File: src/rtl/control_unit.sv
// Hardwired Moore sequencer for the Mini-SRC datapath: fetch plus a decoded instruction subset.
// Outputs are a pure decode of present state and opcode; clr forces T0 and silences every strobe.
module control_unit #(
    parameter logic [4:0] ALU_ADD = 5'd3,
    parameter logic [4:0] INC_PC  = 5'd14
) (
    input  logic        clk,
    input  logic        clr,
    input  logic [31:0] ir,
    output logic [31:0] enable,
    output logic [31:0] busSelect,
    output logic        Gra,
    output logic        Grb,
    output logic        Grc,
    output logic        Rin,
    output logic        Rout,
    output logic        BAout,
    output logic        MD_Read,
    output logic        ReadRAM,
    output logic        WriteRAM,
    output logic [4:0]  Control_Signals,
    output logic        run,
    output logic [3:0]  present_state
);

    typedef enum logic [3:0] {
        T0   = 4'd0,
        T1   = 4'd1,
        T2   = 4'd2,
        T3   = 4'd3,
        T4   = 4'd4,
        T5   = 4'd5,
        T6   = 4'd6,
        T7   = 4'd7,
        HALT = 4'd15
    } state_t;

    localparam logic [4:0] OP_LD   = 5'b00000;
    localparam logic [4:0] OP_LDI  = 5'b00001;
    localparam logic [4:0] OP_ST   = 5'b00010;
    localparam logic [4:0] OP_ADD  = 5'b00011;
    localparam logic [4:0] OP_SUB  = 5'b00100;
    localparam logic [4:0] OP_AND  = 5'b01001;
    localparam logic [4:0] OP_OR   = 5'b01010;
    localparam logic [4:0] OP_ADDI = 5'b01011;
    localparam logic [4:0] OP_JR   = 5'b10011;
    localparam logic [4:0] OP_IN   = 5'b10101;
    localparam logic [4:0] OP_OUT  = 5'b10110;
    localparam logic [4:0] OP_HALT = 5'b11010;

    // Load-strobe and bus-source bit positions
    localparam int EN_Y   = 17;
    localparam int EN_Z   = 18;
    localparam int EN_PC  = 20;
    localparam int EN_MDR = 21;
    localparam int EN_IR  = 24;
    localparam int EN_MAR = 25;
    localparam int EN_OUT = 27;
    localparam int BS_RF  = 0;
    localparam int BS_ZLO = 19;
    localparam int BS_PC  = 20;
    localparam int BS_MDR = 21;
    localparam int BS_IN  = 22;
    localparam int BS_C   = 23;

    state_t     r_state;
    state_t     w_next;
    logic [4:0] w_op;
    logic       w_alu3;
    logic       w_imm;
    logic       w_mem;
    logic       w_unused_ir;

    assign w_op        = ir[31:27];
    assign w_unused_ir = ^ir[26:0];
    assign w_alu3      = (w_op == OP_ADD) || (w_op == OP_SUB) || (w_op == OP_AND) || (w_op == OP_OR);
    assign w_imm       = (w_op == OP_ADDI) || (w_op == OP_LDI);
    assign w_mem       = (w_op == OP_LD) || (w_op == OP_ST);

    always_ff @(posedge clk or posedge clr) begin
        if (clr) r_state <= T0;
        else     r_state <= w_next;
    end

    always_comb begin
        w_next = T0;
        case (r_state)
            T0:      w_next = T1;
            T1:      w_next = T2;
            T2:      w_next = T3;
            T3: begin
                if (w_alu3 || w_imm || w_mem) w_next = T4;
                else if (w_op == OP_HALT)     w_next = HALT;
                else                          w_next = T0;
            end
            T4:      w_next = T5;
            T5:      w_next = w_mem ? T6 : T0;
            T6:      w_next = T7;
            T7:      w_next = T0;
            HALT:    w_next = HALT;
            default: w_next = T0;
        endcase
    end

    always_comb begin
        enable          = '0;
        busSelect       = '0;
        Gra             = 1'b0;
        Grb             = 1'b0;
        Grc             = 1'b0;
        Rin             = 1'b0;
        Rout            = 1'b0;
        BAout           = 1'b0;
        MD_Read         = 1'b0;
        ReadRAM         = 1'b0;
        WriteRAM        = 1'b0;
        Control_Signals = '0;
        if (!clr) begin
            case (r_state)
                T0: begin
                    busSelect[BS_PC] = 1'b1;
                    enable[EN_MAR]   = 1'b1;
                    enable[EN_Z]     = 1'b1;
                    Control_Signals  = INC_PC;
                end
                T1: begin
                    busSelect[BS_ZLO] = 1'b1;
                    enable[EN_PC]     = 1'b1;
                    enable[EN_MDR]    = 1'b1;
                    MD_Read           = 1'b1;
                    ReadRAM           = 1'b1;
                end
                T2: begin
                    busSelect[BS_MDR] = 1'b1;
                    enable[EN_IR]     = 1'b1;
                end
                T3: begin
                    if (w_alu3 || (w_op == OP_ADDI)) begin
                        Grb = 1'b1; Rout = 1'b1; busSelect[BS_RF] = 1'b1; enable[EN_Y] = 1'b1;
                    end else if ((w_op == OP_LDI) || w_mem) begin
                        // Base-address read so that R0 as base contributes zero
                        Grb = 1'b1; BAout = 1'b1; busSelect[BS_RF] = 1'b1; enable[EN_Y] = 1'b1;
                    end else if (w_op == OP_JR) begin
                        Gra = 1'b1; Rout = 1'b1; busSelect[BS_RF] = 1'b1; enable[EN_PC] = 1'b1;
                    end else if (w_op == OP_OUT) begin
                        Gra = 1'b1; Rout = 1'b1; busSelect[BS_RF] = 1'b1; enable[EN_OUT] = 1'b1;
                    end else if (w_op == OP_IN) begin
                        busSelect[BS_IN] = 1'b1; Gra = 1'b1; Rin = 1'b1;
                    end
                end
                T4: begin
                    enable[EN_Z] = 1'b1;
                    if (w_alu3) begin
                        Grc = 1'b1; Rout = 1'b1; busSelect[BS_RF] = 1'b1;
                        Control_Signals = w_op;
                    end else begin
                        busSelect[BS_C] = 1'b1;
                        Control_Signals = ALU_ADD;
                    end
                end
                T5: begin
                    busSelect[BS_ZLO] = 1'b1;
                    if (w_mem) enable[EN_MAR] = 1'b1;
                    else begin Gra = 1'b1; Rin = 1'b1; end
                end
                T6: begin
                    enable[EN_MDR] = 1'b1;
                    if (w_op == OP_ST) begin
                        Gra = 1'b1; Rout = 1'b1; busSelect[BS_RF] = 1'b1;
                    end else begin
                        MD_Read = 1'b1; ReadRAM = 1'b1;
                    end
                end
                T7: begin
                    if (w_op == OP_ST) WriteRAM = 1'b1;
                    else begin busSelect[BS_MDR] = 1'b1; Gra = 1'b1; Rin = 1'b1; end
                end
                default: ;
            endcase
        end
    end

    assign run           = (r_state != HALT);
    assign present_state = r_state;

endmodule

File: config.mk
export PLATFORM = ihp-sg13g2
export DESIGN_NAME = control_unit
export DESIGN_NICKNAME = d
export VERILOG_FILES = /design/src/rtl/control_unit.sv
export SDC_FILE = /design/constraint.sdc
export NUM_CORES = 1
export LEC_CHECK = 0
export CORE_AREA = 18 18 81 84
export DETAILED_ROUTE_END_ITERATION = 8
export DIE_AREA = 0 0 99 102
export DONT_BUFFER_PORTS = 1
export PLACE_DENSITY = 0.61
export SETUP_SLACK_MARGIN = 0.2
export SYNTH_ARGS = -nofsm -noshare
export SYNTH_HDL_FRONTEND = slang
export SYNTH_SLANG_ARGS = --single-unit
File: constraint.sdc
create_clock -name clk -period 2.55 [get_ports clk]
set_clock_uncertainty 0.2 [all_clocks]
set_input_delay 0.51 -clock clk [delete_from_list [all_inputs] [get_ports clk]]
set_output_delay 0.51 -clock clk [all_outputs]
set_load 0.03 [all_outputs]
======== Word-level counts from Yosys, hierarchy flattened ========
Cells that the tools add are included.
word-level totals
  flip-flop bits (word level) ............. 4
  bits of input ports ..................... 34
  output and inout port bits .............. 83
  logic and storage cells ................. 106
cells by class
  eq/ne operators ......................... 20
  multiplexer cells ....................... 71
  reductions and logical operators ........ 14
operators by type and width
  operator              count
  $mux W1               52
  $pmux W4 S8           1
  $eq A5 B5 Y1 const B  4
  $eq A4 B3 Y1 const B  4
  $eq A5 B4 Y1 const B  3
  $mux W5               3
  $eq A5 B2 Y1 const B  2
  $pmux W5 S2           1
  $logic_or A1 B1 Y1    9
  $pmux W1 S3           3
  $eq A4 B2 Y1 const B  2
  $mux W4               2
  $pmux W1 S2           4
  $mux W2               3
  $reduce_or A2 Y1      3
  $eq A5 B1 Y1 const B  1
  $eq A5 B3 Y1 const B  1
  $logic_not A5 Y1      1
  $eq A4 B1 Y1 const B  1
  $eq A4 B4 Y1 const B  1
  $logic_not A4 Y1      1
  $ne A4 B4 Y1 const B  1
  $pmux W1 S4           1
  $mux W3               1

======== Depth between registers and ports, before layout ========
Gate-level depths: netlist (run 1).
  word-level depth ........................ 8
  mapped depth ............................ 6
  gate-level depth less buffers ........... 4

======== Least setup slack after synthesis (run 1) ========
Ideal clock, no wire load.
  path kind ............................... input port to output port
  start point ............................. input port clr
  end point ............................... output port busSelect[0]
  arrival ................................. 1268 ps
  data required time ...................... 1840 ps
  path slack .............................. 572 ps
  stages .................................. 4
  path buffers ............................ 0
  path through ............................ nor2_2 nand4_1 nor2b_1 nand3b_1
on the way
  word-level cells in the longest chain between the ends .. 1
ends and longest elaborated chain
  item             line  text
  start, declared  8     input logic clr,
  $mux W1          118   if (!clr) begin
  end, declared    11    output logic [31:0] busSelect,
No other way between the ends.

======== Final worst setup path (run 1) ========
  start point ............................. input port clr
  end point ............................... output port Control_Signals[3]
on the way
  word-level cells in the longest chain between the ends .. 1
ends and longest elaborated chain
  item           line  text
  $mux W5        118
  end, declared  21    output logic [4:0] Control_Signals,
No other way between the ends.

==> results of run 1 <==
[layout by cell type (no fill, tap or decap)]
master and count:
sg13g2_tielo 52, sg13g2_o21ai_1 13, sg13g2_inv_1 12, sg13g2_nand2b_1 10, sg13g2_nor2_1 9, sg13g2_nand2_1 7, sg13g2_a21oi_1 7, sg13g2_buf_1 6
sg13g2_nand3b_1 5, sg13g2_and2_1 4, sg13g2_nor2b_1 4, sg13g2_nand3_1 4, sg13g2_a21o_1 4, sg13g2_nor4_1 4, sg13g2_dfrbpq_1 4, sg13g2_or2_1 3
sg13g2_nor3_1 3, sg13g2_buf_2 3, sg13g2_nand4_1 2, sg13g2_a22oi_1 2, sg13g2_or4_1 2, sg13g2_and4_1 2, sg13g2_nor2_2 1, sg13g2_mux2_1 1
sg13g2_nor3_2 1, sg13g2_xor2_1 1, sg13g2_a221oi_1 1, sg13g2_nor4_2 1
[critical path: stages]
cell and delay (ps):
sg13g2_or2_1 160, sg13g2_or4_1 210, sg13g2_a21o_1 140, sg13g2_o21ai_1 300
[logic make-up after synthesis]
family / count (synthesis) / synth area share (%)
other: 1 / 0.433
flip-flops: 4 / 11.7
multiplexers: 1 / 1.08
XOR/XNOR: 1 / 0.867
AO/OA/AOI/OAI: 27 / 16.0
buffers and inverters: 74 / 33.7
AND/OR/NAND/NOR: 62 / 36.2
[Yosys cell counts]
cell type	number
sg13g2_buf_1	55
sg13g2_o21ai_1	13
sg13g2_inv_1	12
sg13g2_nand2b_1	10
sg13g2_nor2_1	9
sg13g2_a21oi_1	7
sg13g2_nand2_1	7
sg13g2_nand3b_1	5
sg13g2_a21o_1	4
sg13g2_and2_1	4
sg13g2_buf_4	4
sg13g2_dfrbpq_1	4
sg13g2_nand3_1	4
sg13g2_nor2b_1	4
sg13g2_nor4_1	4
sg13g2_nor3_1	3
sg13g2_or2_1	3
sg13g2_a22oi_1	2
sg13g2_and4_1	2
sg13g2_buf_2	2
sg13g2_nand4_1	2
sg13g2_or4_1	2
sg13g2_a221oi_1	1
sg13g2_buf_8	1
sg13g2_mux2_1	1
sg13g2_nor2_2	1
sg13g2_nor3_2	1
sg13g2_nor4_2	1
sg13g2_tielo	1
sg13g2_xor2_1	1
[metrics by stage]
step | hold slack [ps] | cells | worst slack (ps)
after floorplan | 237 | 221 | 572
after global placement | 282 | 165 | 488
after detailed placement | 284 | 165 | 489
after CTS | 291 | 168 | 486
after global routing | 324 | 168 | 419
final | 279 | 168 | 510
[final cells by class]
class	instances	share of cell area [%]
clock buffers	3	1.68
inverters	12	4.04
multi-input cells	91	56.1
flip-flops and latches	4	12.1
tie cells	52	23.3
repair buffers	6	2.69
[power by group]
group	switching, µW	internal, µW
clock network	14.9	22.9
logic	232	71.0
registers	40.0	117
[path summary, 6_finish.rpt]
path                             startpoint                  to  slack [ps]  cells past startpoint
setup / recovery                        clr  Control_Signals[3]         510                      4
hold / removal             present_state[3]    present_state[1]         280                      1
setup reg to reg           present_state[2]    present_state[2]        1230                      5
hold reg to reg            present_state[3]    present_state[1]         280                      1
max in group asynchronous               clr    present_state[2]        1750                      1
min in group asynchronous               clr    present_state[1]         380                      1
[routing by layer]
metal,vias to the layer above,routed length (µm),track usage (%)
Metal1,455,-,-
Metal2,398,2150,13.8
Metal3,9,2130,9.40
Metal4,0,22,0
Metal5,-,0,0
==> results.md, run 1 <==
- Highest fanout seen on the critical path: 7
- Warning count from the yosys run: 1
- Starting density of the core: 41.8%
- Maximum number of pins on one net before global-route repair: 14
- Max transition margin: around four fifths
- Cts bufs inserted: 3
- Final Hold Violating Endpoints: 0
- RSZ-0062 raised after global routing: no
- Multi-input combinational cell area: between 900 and 1000 µm²
- Cell area after synthesis: 1670 µm²
- Iteration-0 DRC Markers: 51
- DR vias: approximately 860
- Synth top area cells: sg13g2_buf_1, sg13g2_dfrbpq_1, sg13g2_o21ai_1
- Cell area after placement: 1590 µm²
- Number of distinct library cells after synthesis: 30
- Number of antenna-violating nets in the routed design: 0
- Data required time at the worst endpoint: 1840 ps
- Total half-perimeter wirelength after legalization and detailed placement: ~3700 µm
- Number of post-CTS setup repair buffers: 0
- CTS tree: built
- Number of vias per cell after detailed routing: 5.13
- Max-cap viol count: 0
- Initial antenna violation count: 0
- Crit. End Element: primary output
- Flop and latch count out of synthesis: 4
- Count of final setup violators: 0
- Hold Crit Class: flip-flop to flip-flop
- Post-CTS Resized: 0
- Worst setup SP type: input pin
- Total iterations of the first detailed-routing run: 4
- Maximum clock frequency: 490 MHz
- Number of buffers added to fix hold violations after cts: 0
- Peak supply drop: between 0.7 and 0.8 mV
- Layout Utilization: 40.3%
- Number of buffers on the longest clock path: 2
- Count of boundary I/O pins: 117
- Number of global-route vias before repair: about 900
- Post-synthesis area per instance: 9.85 µm²
- Placeable core region: 4010 µm²
- Type of the worst setup path: input pin to primary output
- Post-route clock period utilization: 80.0%
- Sequential cell area fraction in the yosys report: 11.7%
- Fraction of layout instances using a drive strength above 1: 3.57%
- Die Height: 102 µm
- CTS Root Buffer Type: sg13g2_buf_2
- Largest area contributor in the synthesized netlist: sg13g2_buf_1
- Portion of synthesized cell area occupied by the leading cell type: about a quarter
- Wire length of the first global-routing pass: 6320 µm
- Max-fanout violation count: 0
- Sequential cell area: between 150 and 200 µm²
- Sinks on the clock net: 4
- Area growth from synthesis to final layout: -3.47%
- Pwr/cell area: 308 nW/µm²
- Final critical delay including setup and external delays: 2040 ps
- Slew Viols, Final: 0
- Net count, final: 204
- Total routing resource utilization after global routing: 5.69%
- Antenna cells: 0
- Slew @ Worst Pin: 477 ps
- Routed wire length per instance: between 20 and 30 µm
- Outcome: completed
- Port Buffers: 0
- Remaining routing DRC violations: 0
- Clock latency on the worst-skew pair: 130 ps
- Tap Cells: 0
- CTS H-tree depth: 1
- Placer's final routability congestion estimate: 0.562
- Total congestion overflow after global routing: 0
- Clock-pin slew reported for the worst setup and hold paths after clock tree synthesis: 30 ps
- Synthesized instance count: 170
- Core Rows: 17
- Arrival @ worst endpoint: 1330 ps
- Sum Neg Setup Slack: 0 ps
- Width of the die: 99 µm
- Die Footprint: 10100 µm²
- Total power draw: 498 µW
- Filler Cell Count: around 300
- Lkg Pwr: 0.147 µW
- Fin area: 1620 µm²
- Final wirelength: 4310 µm
- Number of flip-flops under the largest register name: 4
Power figures use the tool's default switching activity.
==> run 2: changes to the inputs <==
--- a/config.mk
+++ b/config.mk
@@ -5,11 +5,12 @@
 export SDC_FILE = /design/constraint.sdc
 export NUM_CORES = 1
 export LEC_CHECK = 0
+export ABC_AREA = 1
 export CORE_AREA = 18 18 81 84
 export DETAILED_ROUTE_END_ITERATION = 8
 export DIE_AREA = 0 0 99 102
 export DONT_BUFFER_PORTS = 1
-export PLACE_DENSITY = 0.61
+export PLACE_DENSITY = 0.56
 export SETUP_SLACK_MARGIN = 0.2
 export SYNTH_ARGS = -nofsm -noshare
 export SYNTH_HDL_FRONTEND = slang
==> constraint.sdc (replaced) <==
create_clock -name clk -period 2.04 [get_ports clk]
set_clock_uncertainty 0.2 [all_clocks]
set_input_delay 0.408 -clock clk [delete_from_list [all_inputs] [get_ports clk]]
set_output_delay 0.408 -clock clk [all_outputs]
set_load 0.03 [all_outputs]
==> results.md, run 2 <==
- Sw power: 90.0 µW (was 287 µW)
- Antenna cells: 0 (unchanged)
- DR vias: 776 (was 862)
- Most common cell in the netlist: sg13g2_buf_1 (unchanged)
- Count of boundary I/O pins: 117 (unchanged)
- Initial antenna violation count: 0 (unchanged)
- Final critical delay including setup and external delays: 1730 ps
- Fraction of power consumed by the clock network: 21.7% (was 7.6%)
- CTS tree: built (unchanged)
- Clock-pin slew reported for the worst setup and hold paths after clock tree synthesis: 30 ps (about the same)
- Main combinational cell family by area after synthesis: simple AND/OR/NAND/NOR gates (unchanged)
- Starting density of the core: 37.6% (was 41.8%)
- Maximum number of pins on one net before global-route repair: 8 (was 14)
- Number of antenna-violating nets in the routed design: 0 (unchanged)
- Portion of total power attributed to sequential cells: 43.4% (was 31.5%)
- Max transition margin: 85.2% (was 81.0%)
- Placeable core region: 4010 µm² (unchanged)
- Number of buffers on the longest clock path: 2 (unchanged)
- Max-cap viol count: 0 (unchanged)
- Area growth from synthesis to final layout: 6.02% (was -3.47%)
- Synthesized instance count: 169 (was 170)
- Synth top area cells: sg13g2_buf_1, sg13g2_dfrbpq_1, sg13g2_nor2_1 (was sg13g2_buf_1, sg13g2_dfrbpq_1, sg13g2_o21ai_1)
- CTS H-tree depth: 1 (unchanged)
- Tap Cells: 0 (unchanged)
- Fraction of layout instances using a drive strength above 1: 12.8% (was 3.57%)
- Metal2 layer wirelength in the final routing: 2280 µm (was 2150 µm)
- CP startpoint: ir[29] (was clr)
- Reg2Reg Launch Point: present_state[0] (was present_state[2])
- Iteration-0 DRC Markers: 65 (was 51)
- Net Sw Frac: 41.0% (was 57.6%)
- Total congestion overflow after global routing: 0 (unchanged)
- Total routing resource utilization after global routing: 5.43% (was 5.69%)
- Portion of synthesized cell area occupied by the leading cell type: 26.0% (was 23.8%)
- Leading post-synthesis cells by instance count: sg13g2_buf_1, sg13g2_nor2_1, sg13g2_nand2_1, sg13g2_inv_1, sg13g2_nand3_1 (was sg13g2_buf_1, sg13g2_o21ai_1, sg13g2_inv_1, sg13g2_nand2b_1, sg13g2_nor2_1)
- Wire length of the first global-routing pass: 6000 µm (was 6320 µm)
- Crit. End Element: primary output (unchanged)
- Total iterations of the first detailed-routing run: 4 (unchanged)
- Most used cells in the layout excluding fill and tap cells: sg13g2_tielo, sg13g2_nand2_1, sg13g2_nor2_1 (was sg13g2_tielo, sg13g2_o21ai_1, sg13g2_inv_1)
- Xor and xnor fraction of the mapped netlist area: 0.964% (was 0.867%)
- Remaining routing DRC violations: 0 (unchanged)
- Number of cells on the worst reg-to-reg path: 7 (was 5)
- Cell-internal power: 129 µW (was 211 µW)
- Most common cell after layout, fill and taps aside: sg13g2_tielo (unchanged)
- Peak supply drop: 0.414 mV (was 0.707 mV)
- Compound-Gate Fraction of Synth Area: 8.07% (was 16.0%)
- CTS Root Buffer Type: sg13g2_buf_2 (unchanged)
- Final wirelength: 4110 µm (was 4310 µm)
- Sequential cell area fraction in the yosys report: 13.0% (was 11.7%)
- Placement-stage worst setup slack: 270 ps (was 489 ps)
- Final Hold Violating Endpoints: 0 (unchanged)
- Worst reg2reg endpoint: present_state[1] (was present_state[2])
- Slew @ Worst Pin: 371 ps (was 477 ps)
- Number of flip-flops under the largest register name: 4 (unchanged)
- Critical path, cell by cell: inv_1 -> nor2_2 -> nand2_1 -> nand2_1 -> nor2_1 -> nor3_2 -> nor2_1 -> nand3_1 (was or2_1 -> or4_1 -> a21o_1 -> o21ai_1)
- Count of final setup violators: 0 (unchanged)
- Number of global-route vias before repair: 819 (was 897)
- Slew Viols, Final: 0 (unchanged)
- Lkg Pwr: 0.147 µW (about the same)
- Highest fanout seen on the critical path: 4 (was 7)
- Total half-perimeter wirelength after legalization and detailed placement: 3730 µm (was 3750 µm)
- Crit-path leading delay family: simple AND/OR/NAND/NOR gates (was compound AO/OA/AOI/OAI gates)
- RSZ-0062 raised after global routing: yes (was no)
- Warning count from the yosys run: 1 (unchanged)
- Most used flip-flop cell after synthesis: sg13g2_dfrbpq_1 (unchanged)
- Max Used Layer: Metal4 (unchanged)
- Clock latency on the worst-skew pair: 130 ps (about the same)
- Combinational power share: 34.9% (was 60.9%)
- Filler Cell Count: 297 (was 292)
- Flop and latch count out of synthesis: 4 (unchanged)
- Sum Neg Setup Slack: 0 ps (unchanged)
- Port Buffers: 0 (unchanged)
- Pwr/cell area: 137 nW/µm² (was 308 nW/µm²)
- Largest area contributor in the synthesized netlist: sg13g2_buf_1 (unchanged)
- Number of vias per cell after detailed routing: 4.34 (was 5.13)
- Buffer and inverter count on the worst path: 1 (was 0)
- Number of distinct library cells after synthesis: 22 (was 30)
- Die Height: 102 µm (unchanged)
- Placer's final routability congestion estimate: 0.528 (was 0.562)
- Number of cells traversed by the worst hold path: 2 (was 1)
- Outcome: completed (unchanged)
- Cell area after placement: 1550 µm² (was 1590 µm²)
- Max stage delay cell, worst path: sg13g2_nand3_1 (was sg13g2_o21ai_1)
- Type of the worst setup path: input pin to primary output (unchanged)
- Core Rows: 17 (unchanged)
- Setup slack, reg-to-reg: 820 ps (was 1230 ps)
- Worst setup SP type: input pin (unchanged)
- Arrival @ worst endpoint: 1130 ps (was 1330 ps)
- Width of the die: 99 µm (unchanged)
- Fin area: 1600 µm² (was 1620 µm²)
- Die Footprint: 10100 µm² (unchanged)
- Post-route clock period utilization: 85.0%
- Routed wire length per instance: 22.9 µm (was 25.6 µm)
- Fraction of synthesized area in multiplexers: 0% (was 1.08%)
- Endpoint of the worst hold path: present_state[1] (unchanged)
- Cell area after synthesis: 1510 µm² (was 1670 µm²)
- Simple-gate area share of the yosys netlist: 42.8% (was 36.2%)
- Hold Crit Class: flip-flop to flip-flop (unchanged)
- WL Metal4: 17 µm (was 22 µm)
- Data required time at the worst endpoint: 1430 ps (was 1840 ps)
- Hold path startpoint: present_state[0] (was present_state[3])
- Routed length on Metal3: 1810 µm (was 2130 µm)
- Cts bufs inserted: 3 (unchanged)
- Least setup slack across all paths after layout: 306 ps (was 510 ps)
- Sinks on the clock net: 4 (unchanged)
- Max-fanout violation count: 0 (unchanged)
- Maximum clock frequency: 577 MHz
- Largest stage delay on the critical path: 280 ps (was 300 ps)
- Net count, final: 215 (was 204)
- Post-synthesis area per instance: 8.91 µm² (was 9.85 µm²)
[run 2: logic make-up (layout without fill, tap and decap cells)]
logic type	count (synthesis)	in the layout
compound gates	12	12
flops	4	4
other cells	1	52
simple gates	74	74
xor+xnor	1	1
buf+inv	77	36
[run 2: worst max-delay path by stage]
| stage | to | slack (ps) | depth (start not counted) |
|---|---|---|---|
| after floorplan | Control_Signals[3] | 260 | 4 |
| after global placement | Control_Signals[3] | 290 | 4 |
| after detailed placement | Control_Signals[3] | 270 | 4 |
| after CTS | Control_Signals[3] | 220 | 4 |
| after global routing | Rin | 200 | 8 |
| final | busSelect[0] | 310 | 8 |
[run 2: final cells by class]
class	count	area [µm²]	area share, %
repair buffers	10	76.2	4.77
clock buffers	3	27.2	1.70
inverters	23	131	8.18
tie cells	52	377	23.6
multi-input cells	87	784	49.1
flip-flops and latches	4	201	12.6
[run 2: routing by layer]
layer,global-route usage (%),vias up
Metal5,0,-
Metal1,-,433
Metal4,0,0
Metal3,7.92,4
Metal2,14.5,339
[run 2: repair_timing]
action / 4_1_cts / 5_1_grt
setup buffers: 0 / 1
gates resized for setup: 2 / 3
pin swaps: 0 / 1
hold buffers: 0 / 0
setup endpoints to repair: 3 / 12
endpoints found under the hold margin: 0 / 0
[run 2: power groups by stage]
| stage | Sequential (µW) | Clock (µW) | Combinational, µW |
|---|---|---|---|
| 2_1_floorplan | 95.4 | 0 | 88.5 |
| 3_3_place_gp | 95.4 | 0 | 70.7 |
| 3_5_place_dp | 95.4 | 0 | 71.2 |
| 4_1_cts | 94.8 | 48.4 | 71.3 |
| 5_1_grt | 95.0 | 52.4 | 82.7 |
| 6_report | 95.1 | 47.6 | 76.4 |
[run 2: per-stage QoR]
step	hold WS [ps]	utilization (%)	cells	total power, µW
2_1_floorplan	250	-	220	184
3_3_place_gp	332	38.7	175	166
3_5_place_dp	339	38.7	175	167
4_1_cts	265	39.5	178	214
5_1_grt	307	39.8	179	230
6_report	266	39.8	179	219
[run 2: tightest hold or removal path: stages, from the launching register on]
cell	delay, ps
sg13g2_dfrbpq_2	250
sg13g2_nand3_1	110
sg13g2_o21ai_1	70
==> run 3: changes to the inputs <==
==> constraint.sdc (replaced) <==
create_clock -name clk -period 1.75 [get_ports clk]
set_clock_uncertainty 0.2 [all_clocks]
set_input_delay 0.35 -clock clk [delete_from_list [all_inputs] [get_ports clk]]
set_output_delay 0.35 -clock clk [all_outputs]
set_load 0.03 [all_outputs]
==> results.md, run 3 (synthesis gave the netlist of run 2 again) <==
- Slew Viols, Final: 0 (unchanged)
- Slew @ Worst Pin: 281 ps (was 371 ps)
- Largest stage delay on the critical path: 250 ps (was 280 ps)
- Type of the worst setup path: flip-flop to primary output (was input pin to primary output)
- Antenna cells: 0 (unchanged)
- Max transition margin: 88.8% (was 85.2%)
- Setup slack, reg-to-reg: 550 ps (was 820 ps)
- Max-fanout violation count: 0 (unchanged)
- Max-cap viol count: 0 (unchanged)
- Starting density of the core: 37.6% (unchanged)
- Number of buffers on the longest clock path: 2 (unchanged)
- Total power draw: 262 µW (was 219 µW)
- DR vias: 826 (was 776)
- Die Footprint: 10100 µm² (unchanged)
- Hold Crit Class: flip-flop to flip-flop (unchanged)
- Highest fanout seen on the critical path: 5 (was 4)
- Metal2 layer wirelength in the final routing: 2560 µm (was 2280 µm)
- Placer's final routability congestion estimate: 0.551 (was 0.528)
- Placeable core region: 4010 µm² (unchanged)
- Number of buffers added to fix hold violations after cts: 0 (unchanged)
- Data required time at the worst endpoint: 1200 ps (was 1430 ps)
- Reg2Reg Launch Point: present_state[1] (was present_state[0])
- Total routing resource utilization after global routing: 5.60% (was 5.43%)
- Metal3 track demand over resource: 7.58% (was 7.92%)
- Arrival @ worst endpoint: 1100 ps (was 1130 ps)
- Width of the die: 99 µm (unchanged)
- Number of global-route vias before repair: 827 (was 819)
- Post-route non-filler standard cell count: 194 (was 179)
- Core Rows: 17 (unchanged)
- Total iterations of the first detailed-routing run: 4 (unchanged)
- RSZ-0062 raised after global routing: yes (unchanged)
- Most common cell after layout, fill and taps aside: sg13g2_tielo (unchanged)
- Layout Utilization: 48.0% (was 39.8%)
- Final Hold Violating Endpoints: 0 (unchanged)
- Lkg Pwr: 0.135 µW (was 0.147 µW)
- Filler Cell Count: 270 (was 297)
- Outcome: completed (unchanged)
- Remaining routing DRC violations: 0 (unchanged)
- Peak supply drop: 2.50 mV (was 0.414 mV)
- Maximum number of pins on one net before global-route repair: 8 (unchanged)
- CTS H-tree depth: 1 (unchanged)
- Tap Cells: 0 (unchanged)
- Cts bufs inserted: 3 (unchanged)
- Wire length of the first global-routing pass: 6170 µm (was 6000 µm)
- Routed wire length per instance: 22.2 µm (was 22.9 µm)
- Max stage delay cell, worst path: sg13g2_dfrbpq_2 (was sg13g2_nand3_1)
- Net count, final: 230 (was 215)
- Crit. End Element: primary output (unchanged)
- Hold path startpoint: present_state[2] (was present_state[0])
- Sinks on the clock net: 4 (unchanged)
- Number of vias per cell after detailed routing: 4.26 (was 4.34)
- Total congestion overflow after global routing: 0 (unchanged)
- Routed length on Metal3: 1700 µm (was 1810 µm)
- Fraction of layout instances using a drive strength above 1: 34.5% (was 12.8%)
- Area growth from synthesis to final layout: 27.7% (was 6.02%)
- Final critical delay including setup and external delays: 1650 ps
- Number of antenna-violating nets in the routed design: 0 (unchanged)
- Count of final setup violators: 0 (unchanged)
- Number of cells traversed by the worst hold path: 1 (was 2)
- Post-route clock period utilization: 94.3%
- Initial antenna violation count: 0 (unchanged)
- CTS tree: built (unchanged)
- Placed instance count: 177 (was 175)
- WL Metal4: 31 µm (was 17 µm)
- Endpoint of the worst hold path: present_state[1] (unchanged)
- Total half-perimeter wirelength after legalization and detailed placement: 3750 µm (was 3730 µm)
- Pwr/cell area: 136 nW/µm² (was 137 nW/µm²)
- CTS Root Buffer Type: sg13g2_buf_2 (unchanged)
- Final wirelength: 4300 µm (was 4110 µm)
- Global-route layer with the greatest usage: Metal2 (unchanged)
- Sum Neg Setup Slack: 0 ps (unchanged)
- Die Height: 102 µm (unchanged)
- Clock latency on the worst-skew pair: 140 ps (was 130 ps)
- Number of cells on the worst reg-to-reg path: 7 (unchanged)
- Port Buffers: 0 (unchanged)
- Most used cells in the layout excluding fill and tap cells: sg13g2_tielo, sg13g2_inv_1, sg13g2_nor2_2 (was sg13g2_tielo, sg13g2_nand2_1, sg13g2_nor2_1)
- Count of boundary I/O pins: 117 (unchanged)
- Number of flip-flops under the largest register name: 4 (unchanged)
- Critical path, cell by cell: nor3_2 -> nand3_1 -> nor3_2 -> buf_8 -> nor2_2 -> nand3_1 -> buf_2 (was inv_1 -> nor2_2 -> nand2_1 -> nand2_1 -> nor2_1 -> nor3_2 -> nor2_1 -> nand3_1)
- Metal4 routing resource usage after global routing: 0% (unchanged)
- Worst reg2reg endpoint: present_state[1] (unchanged)
- Clock-pin slew reported for the worst setup and hold paths after clock tree synthesis: 30 ps (about the same)
- Metal2 GRT Util: 15.7% (was 14.5%)
- Iteration-0 DRC Markers: 61 (was 65)
- Worst setup SP type: flip-flop (was input pin)
- Maximum clock frequency: a little over 600 MHz
==> run 3: changes by cell type in the layout (fill, tap and decap cells not counted), moves of 3 or more <==
| cell | before | now |
|---|---|---|
| sg13g2_nand2_1 | 21 | 10 |
| sg13g2_nand2_2 | 2 | 13 |
| sg13g2_nor2_1 | 21 | 11 |
| sg13g2_nor2_2 | 5 | 15 |
| sg13g2_buf_1 | 8 | 13 |
| sg13g2_inv_1 | 20 | 15 |
| sg13g2_a21oi_1 | 5 | 1 |
| sg13g2_a21oi_2 | 1 | 5 |
| sg13g2_buf_2 | 5 | 9 |
| sg13g2_buf_8 | 0 | 4 |
| sg13g2_inv_2 | 3 | 6 |
==> run 3: area by class of cell <==
type | instances | area, µm² | share of cell area [%]
flip-flops and latches | 4 | 203 | 10.6
tie cells | 52 | 377 | 19.6
inverters | 23 | 154 | 8.02
repair buffers | 25 | 272 | 14.2
clock buffers | 3 | 27.2 | 1.42
multi-input cells | 87 | 889 | 46.2
==> run 3: critical path, delay by kind of cell, from the launching register on <==
| family | cells | cell delay, ps |
|---|---|---|
| buffers and inverters | 2 | 230 |
| DFF | 1 | 250 |
| and+or+nand+nor | 5 | 500 |
==> run 3: how the worst max path moves through the flow <==
| stage | startpoint | to | slack, ps | depth (start not counted) |
|---|---|---|---|---|
| floorplan | present_state[1] | ReadRAM | 140 | 6 |
| global placement | ir[29] | busSelect[0] | 140 | 8 |
| detailed placement | ir[29] | busSelect[0] | 130 | 8 |
| CTS | present_state[3] | busSelect[0] | 120 | 7 |
| global route | present_state[3] | Rout | -6 | 7 |
| finish | present_state[3] | busSelect[0] | 100 | 7 |
==> run 3: timing repair <==
action                     CTS  global route
gates resized for setup     17            22
cloned                       0             0
pin swaps                    5             6
setup endpoints to repair   17            24
setup buffers               11             3
==> run 3: report_power, final <==
| group | internal (µW) | switching, µW |
|---|---|---|
| registers | 111 | 0 |
| logic | 8.02 | 85.8 |
| clock network | 33.4 | 23.1 |
==> run 3: per-stage QoR <==
step                area (µm²)  setup slack, ps  hold slack, ps
floorplan                 1940              137             168
detailed placement        1620              128             126
finish                    1920             98.9             135
global route              1920            -6.18             148
global placement          1620              136             131
CTS                       1810              123             133
==> run 3: layer usage <==
metal   vias up  share of wire, %
Metal4        0              0.72
Metal5        -                 0
Metal3       11                40
Metal1      469                 -
Metal2      346                60
